Note: the PDK is modified. The flow below ran on IHP SG13G2 with a modified .lib file, in which the cells' delays, pin capacitances and power were randomly rescaled. The results are therefore not those of the original IHP SG13G2. The other PDK files (.lef, .gds, wire RC) are unchanged.

--- src/rtl/mux8_rr_scheduler.sv ---
// ============================================================================
//  Module   : mux8_rr_scheduler (with helper mux8_1)
//  Function : Round-robin, time-sliced scheduler that shares one 8:1 bit mux
//             among eight requesters. One-hot grant, binary select and
//             gnt_valid are registered. data_out is combinational from data_in.
//  Options  : MUX8_SCHED_LOCK_EN - when defined, an owner asserting lock is
//             not pre-empted and its hold counter is frozen. When undefined,
//             the lock port is present but ignored.
//  Params   : MAX_HOLD (1..255) grant slice length in cycles,
//             CNT_W >= clog2(MAX_HOLD+1) hold counter width.
//  Revision : 1.0 - initial release
// ============================================================================
`default_nettype none

// ----------------------------------------------------------------------------
//  mux8_1 : plain 8:1 single-bit select, purely combinational
// ----------------------------------------------------------------------------
module mux8_1 (
    input  logic [7:0] d,
    input  logic [2:0] sel,
    output logic       y
);

    // Bit select of the addressed input
    always_comb begin
        y = d[sel];
    end

endmodule

// ----------------------------------------------------------------------------
//  mux8_rr_scheduler : arbiter FSM around the shared mux8_1
// ----------------------------------------------------------------------------
module mux8_rr_scheduler #(
    parameter int unsigned MAX_HOLD = 4,
    parameter int unsigned CNT_W    = 8
) (
    input  logic       clk,
    input  logic       rst,
    input  logic [7:0] req,
    input  logic [7:0] data_in,
    input  logic       lock,
    output logic [7:0] gnt,
    output logic [2:0] sel,
    output logic       gnt_valid,
    output logic       data_out
);

    // Last legal hold count of a slice; reaching it is the pre-emption point
    localparam logic [CNT_W-1:0] C_HOLD_LAST = CNT_W'(MAX_HOLD - 1);

    typedef enum logic [0:0] {
        S_IDLE  = 1'b0,
        S_GRANT = 1'b1
    } state_t;

    state_t           r_state;
    logic [2:0]       r_ptr;
    logic [CNT_W-1:0] r_hold_cnt;
    logic [7:0]       r_gnt;
    logic [2:0]       r_sel;
    logic             r_gnt_valid;

    logic [7:0]       w_owner_1h;
    logic [7:0]       w_cand;
    logic [2:0]       w_base;
    logic [2:0]       w_next_idx;
    logic             w_next_found;
    logic             w_owner_req;
    logic             w_others;
    logic             w_slice_end;
    logic             w_lock_hold;
    logic             w_mux_y;

`ifdef MUX8_SCHED_LOCK_EN
    // Owner lock freezes the slice; release still takes priority in the FSM
    assign w_lock_hold = lock;
`else
    // Lock feature compiled out: the port is accepted and discarded
    logic w_unused_lock;
    assign w_unused_lock = lock;
    assign w_lock_hold   = 1'b0;
`endif

    // Owner decode and the condition terms used by the GRANT state
    always_comb begin
        w_owner_1h  = 8'd1 << r_sel;
        w_owner_req = |(req & w_owner_1h);
        w_others    = |(req & ~w_owner_1h);
        w_slice_end = (r_hold_cnt == C_HOLD_LAST);
    end

    // Candidate set and search start: from ptr when idle, otherwise from the
    // index after the owner with the owner itself excluded. On a release the
    // owner's req is already low, so the same search serves both the release
    // and the slice-expiry handover.
    always_comb begin
        if (r_state == S_IDLE) begin
            w_cand = req;
            w_base = r_ptr;
        end else begin
            w_cand = req & ~w_owner_1h;
            w_base = 3'(r_sel + 3'd1);
        end
    end

    // First set candidate in circular order base, base+1, ... base+7
    always_comb begin
        logic [2:0] idx;
        w_next_found = 1'b0;
        w_next_idx   = 3'd0;
        idx          = 3'd0;
        for (int i = 0; i < 8; i++) begin
            idx = 3'(w_base + 3'(i));
            if (!w_next_found && w_cand[idx]) begin
                w_next_found = 1'b1;
                w_next_idx   = idx;
            end
        end
    end

    // Scheduler FSM with registered grant, select, valid and hold counter
    always_ff @(posedge clk) begin
        if (rst) begin
            r_state     <= S_IDLE;
            r_ptr       <= 3'd0;
            r_hold_cnt  <= '0;
            r_gnt       <= 8'd0;
            r_sel       <= 3'd0;
            r_gnt_valid <= 1'b0;
        end else begin
            case (r_state)
                S_IDLE: begin
                    r_hold_cnt <= '0;
                    if (w_next_found) begin
                        r_gnt       <= 8'd1 << w_next_idx;
                        r_sel       <= w_next_idx;
                        r_gnt_valid <= 1'b1;
                        r_state     <= S_GRANT;
                    end
                end

                S_GRANT: begin
                    if (!w_owner_req) begin
                        // Release: move priority past the owner and hand over
                        // back-to-back if anyone else is waiting
                        r_ptr      <= 3'(r_sel + 3'd1);
                        r_hold_cnt <= '0;
                        if (w_next_found) begin
                            r_gnt       <= 8'd1 << w_next_idx;
                            r_sel       <= w_next_idx;
                            r_gnt_valid <= 1'b1;
                        end else begin
                            // sel keeps its last value while idle
                            r_gnt       <= 8'd0;
                            r_gnt_valid <= 1'b0;
                            r_state     <= S_IDLE;
                        end
                    end else if (w_lock_hold) begin
                        // Locked owner: no pre-emption, counter frozen
                        r_hold_cnt <= r_hold_cnt;
                    end else if (w_slice_end && w_others) begin
                        // Slice expired with waiters: pre-empt the owner
                        r_ptr       <= 3'(r_sel + 3'd1);
                        r_hold_cnt  <= '0;
                        r_gnt       <= 8'd1 << w_next_idx;
                        r_sel       <= w_next_idx;
                        r_gnt_valid <= 1'b1;
                    end else if (w_slice_end) begin
                        // Nobody waiting: keep the grant, counter saturated
                        r_hold_cnt <= r_hold_cnt;
                    end else begin
                        r_hold_cnt <= r_hold_cnt + 1'b1;
                    end
                end

                default: begin
                    r_state     <= S_IDLE;
                    r_gnt       <= 8'd0;
                    r_gnt_valid <= 1'b0;
                    r_hold_cnt  <= '0;
                end
            endcase
        end
    end

    // Shared data channel: the mux is steered by the registered select
    mux8_1 u_mux (
        .d   (data_in),
        .sel (r_sel),
        .y   (w_mux_y)
    );

    // Output drive; data is forced low when nobody owns the channel
    always_comb begin
        gnt       = r_gnt;
        sel       = r_sel;
        gnt_valid = r_gnt_valid;
        data_out  = r_gnt_valid & w_mux_y;
    end

endmodule

`default_nettype wire

--- config.mk ---
export PLATFORM = ihp-sg13g2
export DESIGN_NAME = mux8_rr_scheduler
export DESIGN_NICKNAME = d
export VERILOG_FILES = /design/src/rtl/mux8_rr_scheduler.sv
export SDC_FILE = /design/constraint.sdc
export NUM_CORES = 1
export LEC_CHECK = 0
export BUFFER_PORTS_ARGS = -buffer_cell sg13g2_buf_2
export CORE_MARGIN = 17
export CORE_UTILIZATION = 54
export CTS_BUF_LIST = sg13g2_buf_16
export DETAILED_ROUTE_END_ITERATION = 8
export LIB_FILES = /design/modified/sg13g2_stdcell_typ_1p20V_25C.lib
export PLACE_DENSITY = 0.88
export SLEW_MARGIN = 20
export SYNTH_ARGS = -nofsm -noshare
export SYNTH_HDL_FRONTEND = slang
export SYNTH_SLANG_ARGS = --single-unit
--- constraint.sdc ---
create_clock -name clk -period 2.4 [get_ports clk]
set_input_delay 0.6 -clock clk [delete_from_list [all_inputs] [get_ports clk]]
set_output_delay 0.6 -clock clk [all_outputs]
set_load 0.01 [all_outputs]
--- ihp-sg13g2_excerpts/config.mk ---
# From ihp-sg13g2/config.mk (excerpt)
# The design's config.mk overrides what is set with ?=.
export DONT_USE_CELLS += \
sg13g2_lgcp_1 \
sg13g2_sighold \
sg13g2_slgcp_1 \
sg13g2_dfrbp_2
export MIN_ROUTING_LAYER    ?= Metal2
export MAX_ROUTING_LAYER    ?= Metal5
--- ihp-sg13g2_excerpts/tech.lef ---
# From ihp-sg13g2/lef/sg13g2_tech.lef (excerpt)
LAYER Metal2
  TYPE ROUTING ;
  DIRECTION VERTICAL ;
  PITCH 0.48 ;
  WIDTH 0.20 ;
END Metal2
LAYER Metal3
  TYPE ROUTING ;
  DIRECTION HORIZONTAL ;
  PITCH 0.42 ;
  WIDTH 0.20 ;
END Metal3
LAYER Metal4
  TYPE ROUTING ;
  DIRECTION VERTICAL ;
  PITCH 0.48 ;
  WIDTH 0.20 ;
END Metal4
LAYER Metal5
  TYPE ROUTING ;
  DIRECTION HORIZONTAL ;
  PITCH 0.42 ;
  WIDTH 0.20 ;
END Metal5
# From ihp-sg13g2/lef/sg13g2_stdcell.lef (excerpt)
SITE CoreSite
  CLASS CORE ;
  SIZE 0.48 BY 3.78 ;
END CoreSite
--- ihp-sg13g2_excerpts/setRC.tcl ---
# From ihp-sg13g2/setRC.tcl (excerpt)
# Resistance in kohm and capacitance in pF, per um of wire. Final timing uses extracted values instead.
set_layer_rc -layer Metal2 -resistance 2.53519E-03 -capacitance 1.69121E-04
set_layer_rc -layer Metal3 -resistance 1.54329E-03 -capacitance 1.82832E-04
set_layer_rc -layer Metal4 -resistance 6.31424E-04 -capacitance 1.66454E-04
set_layer_rc -layer Metal5 -resistance 6.84051E-04 -capacitance 8.57431E-05
set_wire_rc -signal -resistance 2.07259E-03 -capacitance 1.73072E-04
set_wire_rc -clock -resistance 2.48603E-03 -capacitance 1.44812E-04
--- ihp-sg13g2_excerpts/modified/cells.lib ---
/* modified .lib (not the original values) */
/* An excerpt, not the whole library; the values are the modified ones that the flow read. It holds,
   for a selection of cell families, the type with the most total area after synthesis (run 1). Some
   cells of the worst setup path after layout (run 1) are included. Some of that path's arcs have
   their delay table, with only the index points near the path's slews and loads. Further tables are
   examples, with their first few index points only. Everything else is left out. */
/* /design/modified/sg13g2_stdcell_typ_1p20V_25C.lib (modified) */
library (sg13g2_stdcell_typ_1p20V_25C) {
  delay_model : table_lookup;
  capacitive_load_unit (1,pf);
  leakage_power_unit : "1pW";
  time_unit : "1ns";
  voltage_unit : "1V";
  input_threshold_pct_fall : 50;
  input_threshold_pct_rise : 50;
  nom_voltage : 1.2;
  output_threshold_pct_fall : 50;
  output_threshold_pct_rise : 50;
  slew_lower_threshold_pct_fall : 20;
  slew_lower_threshold_pct_rise : 20;
  slew_upper_threshold_pct_fall : 80;
  slew_upper_threshold_pct_rise : 80;
  power_lut_template (POWER_7x7ds1) {
    variable_1 : input_transition_time;
    variable_2 : total_output_net_capacitance;
  }
  lu_table_template (TIMING_DELAY_7x7ds1) {
    variable_1 : input_net_transition;
    variable_2 : total_output_net_capacitance;
  }
  power_lut_template (passive_POWER_7x1ds1) {
    variable_1 : input_transition_time;
  }
  cell (sg13g2_a21oi_1) {
    area : 9.072;
    cell_leakage_power : 76.6996;
    pin (Y) {
      direction : "output";
      function : "!((A1*A2)+B1)";
      max_capacitance : 0.3;
    }
    pin (A1) {
      direction : "input";
      capacitance : 0.002381;
      rise_capacitance : 0.00235888;
      fall_capacitance : 0.00240312;
    }
    pin (A2) {
      direction : "input";
      capacitance : 0.0024091;
      rise_capacitance : 0.0024457;
      fall_capacitance : 0.0023725;
    }
    pin (B1) {
      direction : "input";
      capacitance : 0.00227385;
      rise_capacitance : 0.00232955;
      fall_capacitance : 0.00221815;
    }
  }
  cell (sg13g2_a21oi_2) {
    area : 14.5152;
    pin (Y) {
      direction : "output";
      function : "!((A1*A2)+B1)";
      max_capacitance : 0.6;
      timing () {
        related_pin : "A1";
        timing_sense : negative_unate;
        timing_type : combinational;
        cell_fall (TIMING_DELAY_7x7ds1) {
          index_1 ("0.0186, 0.0966, 0.174");
          index_2 ("0.001, 0.0468");
          values ( \
            "0.0364554, 0.134965", \
            "0.0643611, 0.177417", \
            "0.081472, 0.214614" \
          );
        }
      }
    }
    pin (A1) {
      direction : "input";
      capacitance : 0.0045923;
      rise_capacitance : 0.00454891;
      fall_capacitance : 0.00463569;
    }
    pin (A2) {
      direction : "input";
      capacitance : 0.00480342;
      rise_capacitance : 0.00487537;
      fall_capacitance : 0.00473147;
    }
    pin (B1) {
      direction : "input";
      capacitance : 0.00445569;
      rise_capacitance : 0.0045675;
      fall_capacitance : 0.00434386;
    }
  }
  cell (sg13g2_and2_1) {
    area : 9.072;
    cell_leakage_power : 138.986;
    pin (X) {
      direction : "output";
      function : "(A*B)";
      max_capacitance : 0.3;
      timing () {
        related_pin : "A";
        timing_sense : positive_unate;
        timing_type : combinational;
        cell_rise (TIMING_DELAY_7x7ds1) {
          index_1 ("0.0186, 0.0966");
          index_2 ("0.001, 0.0234");
          values ( \
            "0.0749162, 0.152643", \
            "0.111291, 0.190117" \
          );
        }
      }
    }
    pin (A) {
      direction : "input";
      capacitance : 0.00193235;
      rise_capacitance : 0.00193372;
      fall_capacitance : 0.00193096;
    }
    pin (B) {
      direction : "input";
      capacitance : 0.00192745;
      rise_capacitance : 0.00196802;
      fall_capacitance : 0.00188688;
    }
  }
  cell (sg13g2_buf_2) {
    area : 9.072;
    pin (X) {
      direction : "output";
      function : "A";
      max_capacitance : 0.6;
      timing () {
        related_pin : "A";
        timing_sense : positive_unate;
        timing_type : combinational;
        cell_rise (TIMING_DELAY_7x7ds1) {
          index_1 ("0.0186, 0.0966, 0.174, 0.3294");
          index_2 ("0.001, 0.0468");
          values ( \
            "0.0627965, 0.141346", \
            "0.104729, 0.18449", \
            "0.131861, 0.21328", \
            "0.171127, 0.257283" \
          );
        }
      }
    }
    pin (A) {
      direction : "input";
      capacitance : 0.00267165;
      rise_capacitance : 0.00271626;
      fall_capacitance : 0.00262703;
    }
  }
  cell (sg13g2_buf_8) {
    area : 23.5872;
    cell_leakage_power : 789.667;
    pin (X) {
      direction : "output";
      function : "A";
      max_capacitance : 2.4;
    }
    pin (A) {
      direction : "input";
      capacitance : 0.0087371;
      rise_capacitance : 0.00888303;
      fall_capacitance : 0.00859117;
    }
  }
  cell (sg13g2_dfrbpq_1) {
    area : 48.9888;
    cell_leakage_power : 398.202;
    pin (Q) {
      direction : "output";
      function : "IQ";
      max_capacitance : 0.3;
    }
    pin (CLK) {
      direction : "input";
      capacitance : 0.00218805;
      rise_capacitance : 0.00234579;
      fall_capacitance : 0.00200402;
      internal_power () {
        rise_power (passive_POWER_7x1ds1) {
          index_1 ("0.0186, 0.0966, 0.174");
          values ( \
            "0.0164597, 0.0158841, 0.0159235" \
          );
        }
      }
    }
    pin (D) {
      direction : "input";
      capacitance : 0.0011215;
      rise_capacitance : 0.00111353;
      fall_capacitance : 0.00112948;
    }
    pin (RESET_B) {
      direction : "input";
      capacitance : 0.00401846;
      rise_capacitance : 0.00402631;
      fall_capacitance : 0.00401192;
    }
    ff (IQ,IQN) {
      clear : "RESET_B'";
      clocked_on : "CLK";
      next_state : "D";
    }
  }
  cell (sg13g2_dfrbpq_2) {
    area : 50.8032;
    pin (Q) {
      direction : "output";
      function : "IQ";
      max_capacitance : 0.6;
      timing () {
        related_pin : "CLK";
        timing_sense : non_unate;
        timing_type : rising_edge;
        cell_rise (TIMING_DELAY_7x7ds1) {
          index_1 ("0.0186, 0.0966, 0.174");
          index_2 ("0.001, 0.0468");
          values ( \
            "0.155755, 0.222498", \
            "0.190676, 0.25741", \
            "0.214565, 0.281284" \
          );
        }
      }
    }
    pin (CLK) {
      direction : "input";
      capacitance : 0.00219546;
      rise_capacitance : 0.00235347;
      fall_capacitance : 0.00201111;
    }
    pin (D) {
      direction : "input";
      capacitance : 0.00112439;
      rise_capacitance : 0.00111653;
      fall_capacitance : 0.00113226;
    }
    pin (RESET_B) {
      direction : "input";
      capacitance : 0.00405327;
      rise_capacitance : 0.00406145;
      fall_capacitance : 0.00404645;
    }
    ff (IQ,IQN) {
      clear : "RESET_B'";
      clocked_on : "CLK";
      next_state : "D";
    }
  }
  cell (sg13g2_inv_1) {
    area : 5.4432;
    cell_leakage_power : 64.8933;
    pin (Y) {
      direction : "output";
      function : "!(A)";
      max_capacitance : 0.3;
      timing () {
        related_pin : "A";
        timing_sense : negative_unate;
        timing_type : combinational;
        cell_rise (TIMING_DELAY_7x7ds1) {
          index_1 ("0.0186, 0.0966");
          index_2 ("0.001, 0.0234");
          values ( \
            "0.0238551, 0.0984804", \
            "0.0462067, 0.14776" \
          );
        }
      }
    }
    pin (A) {
      direction : "input";
      capacitance : 0.00306817;
      rise_capacitance : 0.00312354;
      fall_capacitance : 0.00301281;
    }
  }
  cell (sg13g2_mux4_1) {
    area : 38.1024;
    cell_leakage_power : 371.98;
    pin (X) {
      direction : "output";
      function : "(A0*(!S0*!S1))+(A1*(S0*!S1))+(A2*(!S0*S1))+(A3*(S0*S1))";
      max_capacitance : 0.3;
      timing () {
        related_pin : "A0";
        timing_sense : positive_unate;
        timing_type : combinational;
        cell_rise (TIMING_DELAY_7x7ds1) {
          index_1 ("0.0186, 0.0966");
          index_2 ("0.001, 0.0234, 0.039");
          values ( \
            "0.109994, 0.17374, 0.209714", \
            "0.136357, 0.20021, 0.236198" \
          );
        }
      }
      internal_power () {
        related_pin : "S1";
        rise_power (POWER_7x7ds1) {
          index_1 ("0.0186, 0.0966");
          index_2 ("0.001, 0.0234, 0.039");
          values ( \
            "0.00989051, 0.0102884, 0.0103492", \
            "0.0102807, 0.0107627, 0.0107944" \
          );
        }
      }
    }
    pin (A0) {
      direction : "input";
      capacitance : 0.00275458;
      rise_capacitance : 0.00279762;
      fall_capacitance : 0.00271153;
    }
    pin (A1) {
      direction : "input";
      capacitance : 0.00273214;
      rise_capacitance : 0.00277254;
      fall_capacitance : 0.00269175;
    }
    pin (A2) {
      direction : "input";
      capacitance : 0.00275324;
      rise_capacitance : 0.00279457;
      fall_capacitance : 0.00271191;
    }
    pin (A3) {
      direction : "input";
      capacitance : 0.00281438;
      rise_capacitance : 0.00285456;
      fall_capacitance : 0.0027742;
    }
    pin (S0) {
      direction : "input";
      capacitance : 0.00816629;
      rise_capacitance : 0.00973235;
      fall_capacitance : 0.00660023;
    }
    pin (S1) {
      direction : "input";
      capacitance : 0.00496787;
      rise_capacitance : 0.00502257;
      fall_capacitance : 0.00491317;
    }
  }
  cell (sg13g2_nand3_1) {
    area : 9.072;
    cell_leakage_power : 57.542;
    pin (Y) {
      direction : "output";
      function : "!(A*B*C)";
      max_capacitance : 0.3;
      timing () {
        related_pin : "A";
        timing_sense : negative_unate;
        timing_type : combinational;
        cell_rise (TIMING_DELAY_7x7ds1) {
          index_1 ("0.0186, 0.0966, 0.174");
          index_2 ("0.001, 0.0234, 0.039");
          values ( \
            "0.0379155, 0.132293, 0.196286", \
            "0.0729554, 0.195905, 0.261956", \
            "0.0903429, 0.246454, 0.320117" \
          );
        }
      }
    }
    pin (A) {
      direction : "input";
      capacitance : 0.00239021;
      rise_capacitance : 0.00242006;
      fall_capacitance : 0.00236035;
    }
    pin (B) {
      direction : "input";
      capacitance : 0.00249788;
      rise_capacitance : 0.00258538;
      fall_capacitance : 0.00241038;
    }
    pin (C) {
      direction : "input";
      capacitance : 0.00247271;
      rise_capacitance : 0.00257321;
      fall_capacitance : 0.00237221;
    }
  }
  cell (sg13g2_nor2_1) {
    area : 7.2576;
    cell_leakage_power : 88.7281;
    pin (Y) {
      direction : "output";
      function : "!(A+B)";
      max_capacitance : 0.3;
      timing () {
        related_pin : "A";
        timing_sense : negative_unate;
        timing_type : combinational;
        cell_rise (TIMING_DELAY_7x7ds1) {
          index_1 ("0.0186, 0.0966");
          index_2 ("0.001, 0.0234, 0.039");
          values ( \
            "0.039431, 0.162542, 0.246934", \
            "0.061674, 0.191798, 0.276474" \
          );
        }
      }
    }
    pin (A) {
      direction : "input";
      capacitance : 0.00255417;
      rise_capacitance : 0.00253023;
      fall_capacitance : 0.00257811;
    }
    pin (B) {
      direction : "input";
      capacitance : 0.00245201;
      rise_capacitance : 0.00251393;
      fall_capacitance : 0.00239009;
    }
  }
  cell (sg13g2_o21ai_1) {
    area : 9.072;
    cell_leakage_power : 110.177;
    pin (Y) {
      direction : "output";
      function : "!((A1+A2)*B1)";
      max_capacitance : 0.3;
      timing () {
        related_pin : "A1";
        timing_sense : negative_unate;
        timing_type : combinational;
        cell_rise (TIMING_DELAY_7x7ds1) {
          index_1 ("0.0186, 0.0966");
          index_2 ("0.001, 0.0234, 0.039");
          values ( \
            "0.0608258, 0.203501, 0.301195", \
            "0.086767, 0.232989, 0.330942" \
          );
        }
      }
      internal_power () {
        related_pin : "B1";
        rise_power (POWER_7x7ds1) {
          index_1 ("0.0186, 0.0966");
          index_2 ("0.001, 0.0234, 0.039");
          values ( \
            "0.0019678, 0.00256453, 0.00255567", \
            "0.00178959, 0.00229028, 0.00233556" \
          );
        }
      }
    }
    pin (A1) {
      direction : "input";
      capacitance : 0.0032704;
      rise_capacitance : 0.00336025;
      fall_capacitance : 0.00318055;
    }
    pin (A2) {
      direction : "input";
      capacitance : 0.00324038;
      rise_capacitance : 0.00342171;
      fall_capacitance : 0.00305905;
    }
    pin (B1) {
      direction : "input";
      capacitance : 0.00311334;
      rise_capacitance : 0.00320063;
      fall_capacitance : 0.00302605;
    }
  }
  cell (sg13g2_or2_1) {
    area : 9.072;
    cell_leakage_power : 86.1713;
    pin (X) {
      direction : "output";
      function : "(A+B)";
      max_capacitance : 0.3;
      timing () {
        related_pin : "B";
        timing_sense : positive_unate;
        timing_type : combinational;
        cell_rise (TIMING_DELAY_7x7ds1) {
          index_1 ("0.0186, 0.0966");
          index_2 ("0.001, 0.0234");
          values ( \
            "0.0495812, 0.111925", \
            "0.0820464, 0.145053" \
          );
        }
      }
    }
    pin (A) {
      direction : "input";
      capacitance : 0.00224656;
      rise_capacitance : 0.00223796;
      fall_capacitance : 0.00225515;
    }
    pin (B) {
      direction : "input";
      capacitance : 0.00209038;
      rise_capacitance : 0.00213755;
      fall_capacitance : 0.0020432;
    }
  }
  cell (sg13g2_tiehi) {
    area : 7.2576;
    cell_leakage_power : 54.5821;
    pin (L_HI) {
      direction : "output";
      function : "1";
    }
  }
  cell (sg13g2_xnor2_1) {
    area : 14.5152;
    cell_leakage_power : 107.122;
    pin (Y) {
      direction : "output";
      function : "!(A^B)";
      max_capacitance : 0.3;
      timing () {
        related_pin : "A";
        timing_sense : non_unate;
        timing_type : combinational;
        cell_rise (TIMING_DELAY_7x7ds1) {
          index_1 ("0.0186, 0.0966");
          index_2 ("0.001, 0.0234");
          values ( \
            "0.0799623, 0.27403", \
            "0.120449, 0.321317" \
          );
        }
      }
    }
    pin (A) {
      direction : "input";
      capacitance : 0.00460987;
      rise_capacitance : 0.00463708;
      fall_capacitance : 0.00458265;
    }
    pin (B) {
      direction : "input";
      capacitance : 0.00417241;
      rise_capacitance : 0.00418988;
      fall_capacitance : 0.00415495;
    }
  }
}
(results with the modified .lib)
# --- The excerpt's cells in the synthesized netlist (run 1) ---
synth_cells_by_type:
  columns: ["lib_cell", "n", "area_um2"]
  rows:
  - ["dfrbpq_1", 24, 1175.7]
  - ["mux4_1", 10, 381.0]
  - ["o21ai_1", 30, 272.2]
  - ["nor2_1", 33, 239.5]
  - ["nand3_1", 26, 235.9]
  - ["a21oi_1", 17, 154.2]
  - ["inv_1", 14, 76.2]
  - ["and2_1", 8, 72.6]
  - ["or2_1", 8, 72.6]
  - ["xnor2_1", 5, 72.6]
  - ["buf_8", 2, 47.2]
  - ["buf_2", 4, 36.3]
  - ["a21oi_2", 2, 29.0]
  - ["tiehi", 1, 7.3]
  - ["types not in the excerpt (22)", 131, 1440.3]
  - ["total", 315, 4312.5]

# --- Slew, load and delay along the final worst setup path (run 1) ---
# Extracted parasitics: loads include the wires, and delays are computed at the effective capacitance, not at the whole load.
layout_path_start:
  path_kind: "reg-to-reg"
  launch_clock_arrival_ns: 0.1508
layout_arcs:
  columns: ["lib_cell", "pins", "edges", "input_wire_delay_ns", "in_slew_ns", "fanout", "load_cap_pF", "cell_delay_ns", "t_out_ns"]
  rows:
  - ["dfrbpq_2", "CLK -> Q", "rise -> rise", 0.0000, 0.0233, 2, 0.0128, 0.1749, 0.3257]
  - ["xnor2_1", "A -> Y", "rise -> rise", 0.0002, 0.0367, 1, 0.0117, 0.1831, 0.5090]
  - ["buf_2", "A -> X", "rise -> rise", 0.0002, 0.1808, 7, 0.0310, 0.1870, 0.6962]
  - ["buf_1", "A -> X", "rise -> rise", 0.0002, 0.0849, 1, 0.0047, 0.0997, 0.7960]
  - ["buf_1", "A -> X", "rise -> rise", 0.0001, 0.0348, 1, 0.0060, 0.0798, 0.8759]
  - ["buf_1", "A -> X", "rise -> rise", 0.0001, 0.0380, 1, 0.0059, 0.0810, 0.9570]
  - ["buf_1", "A -> X", "rise -> rise", 0.0001, 0.0377, 1, 0.0062, 0.0817, 1.0388]
  - ["buf_1", "A -> X", "rise -> rise", 0.0001, 0.0388, 1, 0.0050, 0.0784, 1.1172]
  - ["buf_1", "A -> X", "rise -> rise", 0.0001, 0.0339, 1, 0.0032, 0.0702, 1.1875]
  - ["buf_1", "A -> X", "rise -> rise", 0.0000, 0.0264, 1, 0.0052, 0.0732, 1.2608]
  - ["buf_1", "A -> X", "rise -> rise", 0.0001, 0.0344, 1, 0.0051, 0.0768, 1.3376]
  - ["buf_1", "A -> X", "rise -> rise", 0.0001, 0.0344, 1, 0.0043, 0.0739, 1.4116]
  - ["(+3 left out)", null, null, null, null, null, null, null, null]
  - ["buf_1", "A -> X", "rise -> rise", 0.0004, 0.0732, 1, 0.0080, 0.1050, 1.7730]
  - ["buf_1", "A -> X", "rise -> rise", 0.0002, 0.0481, 1, 0.0052, 0.0835, 1.8567]
  - ["buf_1", "A -> X", "rise -> rise", 0.0000, 0.0351, 1, 0.0113, 0.0974, 1.9542]
  - ["buf_1", "A -> X", "rise -> rise", 0.0002, 0.0612, 1, 0.0092, 0.1030, 2.0574]
  - ["buf_1", "A -> X", "rise -> rise", 0.0002, 0.0527, 1, 0.0050, 0.0850, 2.1426]
  - ["buf_1", "A -> X", "rise -> rise", 0.0001, 0.0344, 1, 0.0046, 0.0750, 2.2176]
  - ["buf_1", "A -> X", "rise -> rise", 0.0000, 0.0321, 1, 0.0038, 0.0714, 2.2891]
  - ["buf_1", "A -> X", "rise -> rise", 0.0000, 0.0290, 1, 0.0144, 0.1047, 2.3938]
  - ["buf_1", "A -> X", "rise -> rise", 0.0004, 0.0748, 1, 0.0181, 0.1388, 2.5330]
  - ["buf_2", "A -> X", "rise -> rise", 0.0005, 0.0918, 1, 0.0065, 0.1117, 2.6452]
  - ["or2_1", "B -> X", "rise -> rise", 0.0001, 0.0315, 1, 0.0058, 0.0684, 2.7137]
  - ["a21oi_2", "A1 -> Y", "rise -> fall", 0.0000, 0.0377, 1, 0.0049, 0.0519, 2.7656]
layout_capture:
  t_arrival_ns: 2.7656
  t_required_ns: 2.4322
  path_slack_ns: -0.3335

(results with the modified .lib)
==> results.toml, run 1 <==
[grt]
grt_usage_pct = 8.60
antenna_found_initial = 0
gr-total-overflow = 0
grt_max_degree = 9
grt_pass1_wl_mm = 15.5
grt_pass1_vias = 2551

[placement]
dp_slack_ns = -0.122
dpl.hpwl_mm = 7.53
globalplace.congestion = 0.542
io_buffers = 30
place_area_sq_um = 5000

[logic_synthesis]
netlist_instances = 315
seq_area_frac_synth_pct = 27.3
synth.avg_cell_area_sq_um = 13.7
yosys.area.top_type_share_pct = 27.3
ys_warn_count = 1
ys_seq_elements = 24
synthTopCellsByArea = "dfrbpq_1 (27%), mux4_1 (8.8%), o21ai_1 (6.3%), nor2_1 (5.6%), nand3_1 (5.5%)"
synth_area_sq_um = 4310
synth_cell_types = 36
synth_top_cell_by_area = "dfrbpq_1"

[sta]
setup_ws_ns = -0.333
max_freq_ghz = 0.366
drv_fanout = 0
finalSetupTns_ns = -0.333
period_share_pct = 114
fin_skew_ns = 0.00188
fin_crit_ns = 2.73
hold_viol_final = 0
relSlewSlack_pct = 82.0
grt_setup_unrepaired = "yes"
tightestPinTransition_ns = 0.452
setup_viol = 1
slew_violations = 0

[floorplanning]
initial_core_util_pct = 55.9
placementRows = 23
die_w_microns = 123
die_y_microns = 123
tap_cells = 0
die_area_sq_um = 15200
io_pins = 32
coreArea_sq_um = 7720

[cts]
clk_pin_slew_ns = 0.02
cts_buffer_depth = 2
clockRootBuffer = "buf_16"
cts_tree = "done"
cts-hold-fix-buffers = 0
cts_sinks = 24
cts_buffers = 5
clk_latency_ns = 0.15
htreeDepth = 2

[setup_path]
crit_path_end = "r_ptr[1]$_SDFFE_PP0P_"
cp.arrival_ns = 2.77
crit_fanout = 7
r2r_slack_ns = -0.33
r2r_start = "sel[0]$_SDFFE_PP0P_"
reg2regPathDepth = 26
cp-end-kind = "flop"
rr_endpoint = "r_ptr[1]$_SDFFE_PP0P_"
start_kind = "flop"
cp-startpoint = "sel[0]$_SDFFE_PP0P_"
criticalPathCategory = "reg -> reg"
crit_required_ns = 2.43

[layout]
area_growth_pct = 33.2
final_nets = 476
mostFrequentLayoutCell = "buf_1"
n_antenna_cell = 0
drive_gt1_share_pct = 19.1
stdcell_area_sq_um = 5750
layout_common_cells = "buf_1 (71), buf_2 (49), nor2_1 (32)"

[power]
finalPower_w = 0.00294
max-vdd-ir-drop_mv = 4.40
power_density_nw_per_um2 = 512
p_leak_nw = 159

[detailed_routing]
vias_per_cell = 6.67
drt_pass1_iterations = 5
remaining_drc_errors = 0
first_iter_violations = 327
final_antenna_net_count = 0
num_vias = 3033
wl_mm = 11.3
wl_per_cell_microns = 24.7

[hold_path]
hp-class = "reg -> reg"

[flow_run]
drv_cap = 0

[outcome]
violations = "setup timing"
outcome = "finished, violations left"
[synthesized netlist by cell type (all sizes together)]
cell type	number
and3	5
nand3b	2
tiehi	1
a221oi	8
nand4	3
a22oi	9
a21o	9
or2	8
nand2b	11
xnor2	5
o21ai	30
nor4	7
nor2b	20
or4	1
nand3	26
or3	2
and2	8
inv	14
a21oi	19
xor2	4
nand2	27
mux4	10
dfrbpq	24
mux2	11
nor2	33
nor3	4
buf	14
[registers in the layout, indices dropped and copies added (netlist names)]
signal      count
r_hold_cnt      8
r_state         1
sel             3
gnt             8
gnt_valid       1
r_ptr           3
[cell families after synthesis]
logic type | after synthesis | share of synthesized area (%)
AO/OA/AOI/OAI | 75 | 18.2
XOR/XNOR | 9 | 3.03
buffers and inverters | 28 | 5.39
flip-flops | 24 | 27.3
multiplexers | 21 | 13.5
other | 1 | 0.168
AND/OR/NAND/NOR | 157 | 32.5
[area by class of cell]
cell class / count / area [sq um]
Fill cell: 311 / 1970
Sequential cell: 24 / 1180
Inverter: 14 / 76.2
Clock buffer: 5 / 227
Multi-Input combinational cell: 262 / 2970
Tie cell: 24 / 174
Timing Repair Buffer: 126 / 1110
[per-stage QoR]
| step | hold slack (ns) | utilization (%) | cells |
|---|---|---|---|
| after floorplan | 0.268 | - | 338 |
| after global placement | 0.271 | 64.8 | 406 |
| after detailed placement | 0.282 | 64.8 | 406 |
| after CTS | 0.288 | 68.2 | 415 |
| after global routing | 0.304 | 74.4 | 455 |
| final | 0.287 | 74.4 | 455 |
[power by group]
group | internal [W] | switching, W
Combinational | 0.000791 | 0.000728
Clock | 0.000296 | 0.000105
Sequential | 0.000981 | 0.0000406
Total | 0.00207 | 0.000873
[worst max-delay path: stages (launching register included)]
cell	delay [ns]
dfrbpq_2	0.17
xnor2_1	0.18
buf_2	0.19
buf_1	0.10
buf_1	0.08
buf_1	0.08
buf_1	0.08
buf_1	0.08
buf_1	0.07
buf_1	0.07
buf_1	0.08
buf_1	0.07
buf_1	0.07
buf_1	0.08
buf_1	0.11
buf_1	0.10
buf_1	0.08
buf_1	0.10
buf_1	0.10
buf_1	0.08
buf_1	0.07
buf_1	0.07
buf_1	0.10
buf_1	0.14
buf_2	0.11
or2_1	0.07
a21oi_2	0.05
[worst min path at each step]
| stage | from | to | slack, ns | cells after the start |
|---|---|---|---|---|
| 6_report | gnt[4]$_SDFFE_PP0P_ | gnt[4]$_SDFFE_PP0P_ | 0.29 | 2 |
| 5_1_grt | gnt[6]$_SDFFE_PP0P_ | gnt[6]$_SDFFE_PP0P_ | 0.30 | 1 |
| 4_1_cts | gnt[4]$_SDFFE_PP0P_ | gnt[4]$_SDFFE_PP0P_ | 0.29 | 2 |
| 3_5_place_dp | gnt[4]$_SDFFE_PP0P_ | gnt[4]$_SDFFE_PP0P_ | 0.28 | 2 |
| 3_3_place_gp | gnt[1]$_SDFFE_PP0P_ | gnt[1]$_SDFFE_PP0P_ | 0.27 | 2 |
| 2_1_floorplan | r_hold_cnt[2]$_SDFFE_PP0P_ | r_hold_cnt[2]$_SDFFE_PP0P_ | 0.27 | 2 |
[per-layer routing]
layer	wire, microns	track usage [%]
Metal5	51	0
Metal2	5310	24.2
Metal3	4420	11.8
Metal4	1470	0.124
[what timing repair did]
| action | CTS | global route |
|---|---|---|
| setup buffers | 4 | 40 |
| resized for setup | 1 | 34 |
| endpoints found under the setup margin | 6 | 13 |
| pin swaps | 2 | 30 |
(Power assumes the default switching activity.)
==> inputs of run 2 (changes only) <==
--- a/config.mk
+++ b/config.mk
@@ -16,3 +16,4 @@
 export SYNTH_ARGS = -nofsm -noshare
 export SYNTH_HDL_FRONTEND = slang
 export SYNTH_SLANG_ARGS = --single-unit
+export TNS_END_PERCENT = 5
(results with the modified .lib)
==> run 2 against run 1 <==
Against the previous run: the run now ends clean; register-to-register slack improved by 0.41 ns; utilization decreased by 2.8 points; clock power about the same; wire length decreased by 12%; global-route usage decreased by 0.079 points; design area decreased by 3.8%; setup slack improved by 0.40 ns; fmax increased by 17%; power decreased by 5.6%; clock skew about the same; cell count decreased by 5.9%; largest power group unchanged.
==> results.toml, run 2 (synthesis results as in run 1) <==
[outcome]
outcome = "finished clean"

[layout]
multi_input_area_sq_um = 2960
final_nets = 449
stdcell_area_sq_um = 5530
mostFrequentLayoutCell = "buf_1"
area_growth_pct = 28.1
fin_cells = 428
num-fill-cells = 357
n_antenna_cell = 0
drive_gt1_share_pct = 18.7
layout_common_cells = "buf_1 (48), buf_2 (44), nor2_1 (31)"
area.sequential_sq_um = 1180

[grt]
grt_max_degree = 9
grt_pass1_vias = 2533
gr-total-overflow = 0
grt_pass1_wl_mm = 15.4
grt_usage_pct = 8.52
antenna_found_initial = 0

[cts]
clockRootBuffer = "buf_16"
htreeDepth = 2
cts_buffer_depth = 2
cts_tree = "done"
clk_latency_ns = 0.15
clk_pin_slew_ns = 0.02
cts_sinks = 24
cts-hold-fix-buffers = 0
cts_buffers = 5

[sta]
period_share_pct = 97.1
setup_viol = 0
hold_viol_final = 0
slew_violations = 0
hold_ws_ns = 0.288
grt_setup_unrepaired = "yes"
max_freq_ghz = 0.429
relSlewSlack_pct = 83.0
drv_fanout = 0
fin_crit_ns = 2.33
tightestPinTransition_ns = 0.426
fin_skew_ns = 0.00192

[power]
finalPower_w = 0.00278
max-vdd-ir-drop_mv = 3.52
power_density_nw_per_um2 = 503
p_leak_nw = 163

[floorplanning]
tap_cells = 0
io_pins = 32
coreArea_sq_um = 7720
die_area_sq_um = 15200
placementRows = 23
die_y_microns = 123
die_w_microns = 123
initial_core_util_pct = 55.9

[hold_path]
hp-class = "reg -> reg"
min_to = "gnt[4]$_SDFFE_PP0P_"
worstHoldStart = "gnt[4]$_SDFFE_PP0P_"
hold_depth = 2

[setup_path]
criticalPathCategory = "in -> reg"
r2r_slack_ns = 0.08
crit_required_ns = 2.44
cp.arrival_ns = 2.37
cp-startpoint = "req[5]"
rr_endpoint = "gnt[0]$_SDFFE_PP0P_"
r2r_start = "r_ptr[1]$_SDFFE_PP0P_"
reg2regPathDepth = 15
cp-end-kind = "flop"
crit_fanout = 4
start_kind = "input pin"

[flow_run]
drv_cap = 0

[detailed_routing]
final_antenna_net_count = 0
first_iter_violations = 187
remaining_drc_errors = 0
drt_pass1_iterations = 5
wl_mm = 9.87
vias_per_cell = 6.45
num_vias = 2759
wl_per_cell_microns = 23.0

[placement]
io_buffers = 30
place_area_sq_um = 5000
dpl.hpwl_mm = 7.53
globalplace.congestion = 0.542
placed_cells = 406
[run 2: cell types whose count changed in the layout (fill, tap and decap cells not counted), sizes merged]
cell	delta
buf	-27
[run 2: area by class of cell]
type	instances	area share, %
Tie cell	24	3.15
Timing Repair Buffer	99	16.6
Sequential cell	24	21.3
Clock buffer	5	4.10
Multi-Input combinational cell	262	53.5
Inverter	14	1.38
[run 2: worst max-delay path, stage by stage]
cell and delay (ns):
buf_8 0.07, nor2b_2 0.07, o21ai_1 0.07, nand3_1 0.20, nand3_1 0.22, nand3_1 0.17
buf_2 0.14, nor4_2 0.21, buf_2 0.15, a21oi_2 0.09, nand3b_1 0.09, buf_2 0.12
nand3b_1 0.12, o21ai_1 0.05
[run 2: timing repair]
item	4_1_cts	5_1_grt
endpoints found under the setup margin	6	13
resized for setup	3	25
setup buffers	2	15
pin swaps	2	22
[run 2: worst max-delay path by stage]
stage | endpoint | slack, ns | cells after the start
finish | gnt[0]$_SDFFE_PP0P_ | 0.07 | 14
detailed placement | sel[1]$_SDFFE_PP0P_ | -0.12 | 11
floorplan | sel[1]$_SDFFE_PP0P_ | 0.09 | 11
CTS | gnt[0]$_SDFFE_PP0P_ | -0.02 | 12
global route | gnt[2]$_SDFFE_PP0P_ | -0.07 | 14
global placement | sel[1]$_SDFFE_PP0P_ | -0.04 | 11
[run 2: layer usage]
metal | vias to the layer above | track usage (%) | wire [microns]
Metal1 | 1370 | - | -
Metal2 | 1241 | 23.9 | 5150
Metal3 | 148 | 11.7 | 3970
Metal4 | 0 | 0.124 | 745
Metal5 | - | 0 | 0
[run 2: power by group]
group          internal (W)  total, W  switching, W
sequential         0.000978   0.00102     0.0000379
combinational      0.000722   0.00136      0.000642
clock              0.000296  0.000399      0.000102
total               0.00200   0.00278      0.000782
[run 2: stage by stage]
step	setup slack, ns	TNS, ns	utilization [%]
finish	0.0708	0	71.6
global route	-0.0741	-0.557	71.6
CTS	-0.0164	-0.0191	68.0
detailed placement	-0.122	-0.806	64.8
global placement	-0.0411	-0.0675	64.8
floorplan	0.0926	0	-
==> inputs of run 3 (changes only) <==
--- a/config.mk
+++ b/config.mk
@@ -5,8 +5,9 @@
 export SDC_FILE = /design/constraint.sdc
 export NUM_CORES = 1
 export LEC_CHECK = 0
+export ABC_AREA = 1
 export BUFFER_PORTS_ARGS = -buffer_cell sg13g2_buf_2
-export CORE_MARGIN = 17
+export CORE_MARGIN = 20
 export CORE_UTILIZATION = 54
 export CTS_BUF_LIST = sg13g2_buf_16
 export DETAILED_ROUTE_END_ITERATION = 8
(results with the modified .lib)
==> run 3 against run 2 <==
Against the previous run: fmax up 9.6%; sequential power about the same; die area increased by 5.7%; combinational power is 9% lower; synthesized area shrank 5.6%; largest cell class unchanged; design area decreased by 14%; critical path type is now reg -> reg.
==> results.toml, run 3 <==
[logic_synthesis]
synthMuxAreaShare_pct = 0.892
synth_most_common_cell = "nor2_1"
synthTopCellsByArea = "dfrbpq_1 (29%), nor2_1 (19%), nor3_1 (8.5%), nor2_2 (6.2%), a21oi_1 (5.8%)"
synth_comb_area_leader = "simple AND/OR/NAND/NOR gates"
synthFlopType = "dfrbpq_1"
synth.avg_cell_area_sq_um = 11.5
synth_xor_area_share_pct = 0.357
synth_compound_area_share_pct = 10.6
ys_warn_count = 1
synth_area_sq_um = 4070
synth_commonest_cells = "nor2_1 (108), nor3_1 (38), inv_1 (36)"
synth-simple-area-share_pct = 50.3
ys_seq_elements = 24
synth_cell_types = 30
yosys.area.top_type_share_pct = 28.9
seq_area_frac_synth_pct = 28.9
netlist_instances = 354
synth_top_cell_by_area = "dfrbpq_1"

[power]
p_clk_share_pct = 14.9
p_leak_nw = 162
max-vdd-ir-drop_mv = 7.68
seqPwrFrac_pct = 39.0
p_switching_w = 0.000808
p_int_w = 0.00188
swShare_pct = 30.1
power_density_nw_per_um2 = 567
pwr-share-comb_pct = 46.0

[detailed_routing]
wl_mm = 7.77
routed.top_layer = "Metal5"
metal2_length_mm = 4.33
remaining_drc_errors = 0
wl_per_cell_microns = 18.6
num_vias = 2333
final_antenna_net_count = 0
first_iter_violations = 125
wl_metal4_microns = 301
drt_pass1_iterations = 4
wl_metal3_mm = 3.13
vias_per_cell = 5.59

[sta]
period_share_pct = 88.6
max_freq_ghz = 0.470
drv_fanout = 0
hold_viol_final = 0
fin_skew_ns = 0.00201
fin_crit_ns = 2.13
finalSetupTns_ns = 0
tightestPinTransition_ns = 0.290
grt_setup_unrepaired = "no"
relSlewSlack_pct = 88.4
setup_viol = 0
slew_violations = 0

[setup_path]
crit_required_ns = 2.43
crit_path_end = "gnt[5]$_SDFFE_PP0P_"
cp-startpoint = "sel[0]$_SDFFE_PP0P_"
r2r_slack_ns = 0.27
rr_endpoint = "gnt[5]$_SDFFE_PP0P_"
start_kind = "flop"
crit_fanout = 8
criticalPathCategory = "reg -> reg"
cp-end-kind = "flop"
reg2regPathDepth = 19
cp.arrival_ns = 2.16
r2r_start = "sel[0]$_SDFFE_PP0P_"

[layout]
mostFrequentLayoutCell = "nor2_1"
n_antenna_cell = 0
area.sequential_sq_um = 1180
stdcell_area_sq_um = 4740
area_growth_pct = 16.5
drive_gt1_share_pct = 21.6
fin_cells = 417
final_nets = 438
layout_common_cells = "nor2_1 (108), nor3_1 (38), inv_1 (36)"
multi_input_area_sq_um = 2530
num-fill-cells = 410
fin_util_pct = 66.0

[cts]
cts-hold-fix-buffers = 0
clk_latency_ns = 0.15
cts_tree = "done"
htreeDepth = 2
clk_pin_slew_ns = 0.02
clockRootBuffer = "buf_16"
cts_sinks = 24
cts_buffer_depth = 2
cts_buffers = 5

[grt]
grt_usage_pct = 7.09
antenna_found_initial = 0
grt_pass1_wl_mm = 13.1
grt_pass1_vias = 2303
gr-total-overflow = 0
grt_max_degree = 9

[floorplanning]
coreArea_sq_um = 7190
io_pins = 32
die_w_microns = 127
die_y_microns = 127
initial_core_util_pct = 56.6
tap_cells = 0
die_area_sq_um = 16100
placementRows = 22

[placement]
globalplace.congestion = 0.495
place_area_sq_um = 4510
io_buffers = 30
dpl.hpwl_mm = 6.65
placed_cells = 412

[flow_run]
drv_cap = 0

[hold_path]
hp-class = "reg -> reg"

[outcome]
outcome = "finished clean"
run 3: how the worst min path moves through the flow:
| stage | startpoint | to | slack [ns] | depth (start not counted) |
|---|---|---|---|---|
| 2_1_floorplan | r_hold_cnt[3]$_SDFFE_PP0P_ | r_hold_cnt[3]$_SDFFE_PP0P_ | 0.25 | 2 |
| 3_5_place_dp | r_hold_cnt[3]$_SDFFE_PP0P_ | r_hold_cnt[3]$_SDFFE_PP0P_ | 0.27 | 2 |
| 3_3_place_gp | r_hold_cnt[3]$_SDFFE_PP0P_ | r_hold_cnt[3]$_SDFFE_PP0P_ | 0.27 | 2 |
| 5_1_grt | r_hold_cnt[6]$_SDFFE_PP0P_ | r_hold_cnt[6]$_SDFFE_PP0P_ | 0.29 | 2 |
| 4_1_cts | r_hold_cnt[3]$_SDFFE_PP0P_ | r_hold_cnt[3]$_SDFFE_PP0P_ | 0.29 | 2 |
| 6_report | r_hold_cnt[6]$_SDFFE_PP0P_ | r_hold_cnt[6]$_SDFFE_PP0P_ | 0.28 | 2 |
run 3: cell type report:
class                      count  area share, %
clock buffer                   5           4.79
inverter                      45           5.67
multi-input combinational    277           53.4
sequential                    24           24.8
tie                           24           3.68
timing repair buffer          42           7.62
run 3: power by group through the flow:
stage / combinational [W] / sequential [W] / clock [W]
floorplan: 0.000965 / 0.00106 / 0
global placement: 0.00120 / 0.00105 / 0
detailed placement: 0.00123 / 0.00106 / 0
CTS: 0.00124 / 0.00105 / 0.000409
global route: 0.00137 / 0.00106 / 0.000424
finish: 0.00124 / 0.00105 / 0.000402
run 3: cell families after synthesis:
| kind of cell | count (synthesis) |
|---|---|
| and+or+nand+nor | 229 |
| DFF | 24 |
| xor gates and xnor gates | 1 |
| AOI/OAI and AO/OA | 45 |
| buffers and inverters | 52 |
| muxes | 2 |
| other | 1 |
run 3: what timing repair did:
action,CTS,global route
setup buffers,0,0
endpoints found under the setup margin,0,1
resized for setup,0,1
run 3: critical path, stage by stage (launching register included):
cell and delay (ns):
dfrbpq_1 0.25, buf_2 0.17, nor2_2 0.07, nor3_2 0.14, nor2_2 0.12, nor2_2 0.06
nor2_2 0.06, nor2_1 0.10, nor2_2 0.06, nor2b_2 0.06, o21ai_1 0.11, nor3_2 0.09
inv_2 0.07, nor3_1 0.08, nor2_1 0.09, nor2_1 0.19, inv_1 0.09, nor3_2 0.09
nor2_1 0.05, nor2_1 0.06
run 3: through the flow:
stage | power, W | setup WS, ns | hold WS (ns)
global route | 0.00285 | 0.0577 | 0.289
global placement | 0.00225 | 0.264 | 0.270
CTS | 0.00270 | 0.228 | 0.285
floorplan | 0.00203 | 0.563 | 0.253
finish | 0.00269 | 0.274 | 0.281
detailed placement | 0.00229 | 0.210 | 0.273
run 3: routing by layer:
| layer | up-vias | global-route usage, % |
|---|---|---|
| Metal5 | - | 0 |
| Metal4 | 4 | 0 |
| Metal3 | 56 | 9.98 |
| Metal2 | 1004 | 19.7 |
| Metal1 | 1269 | - |
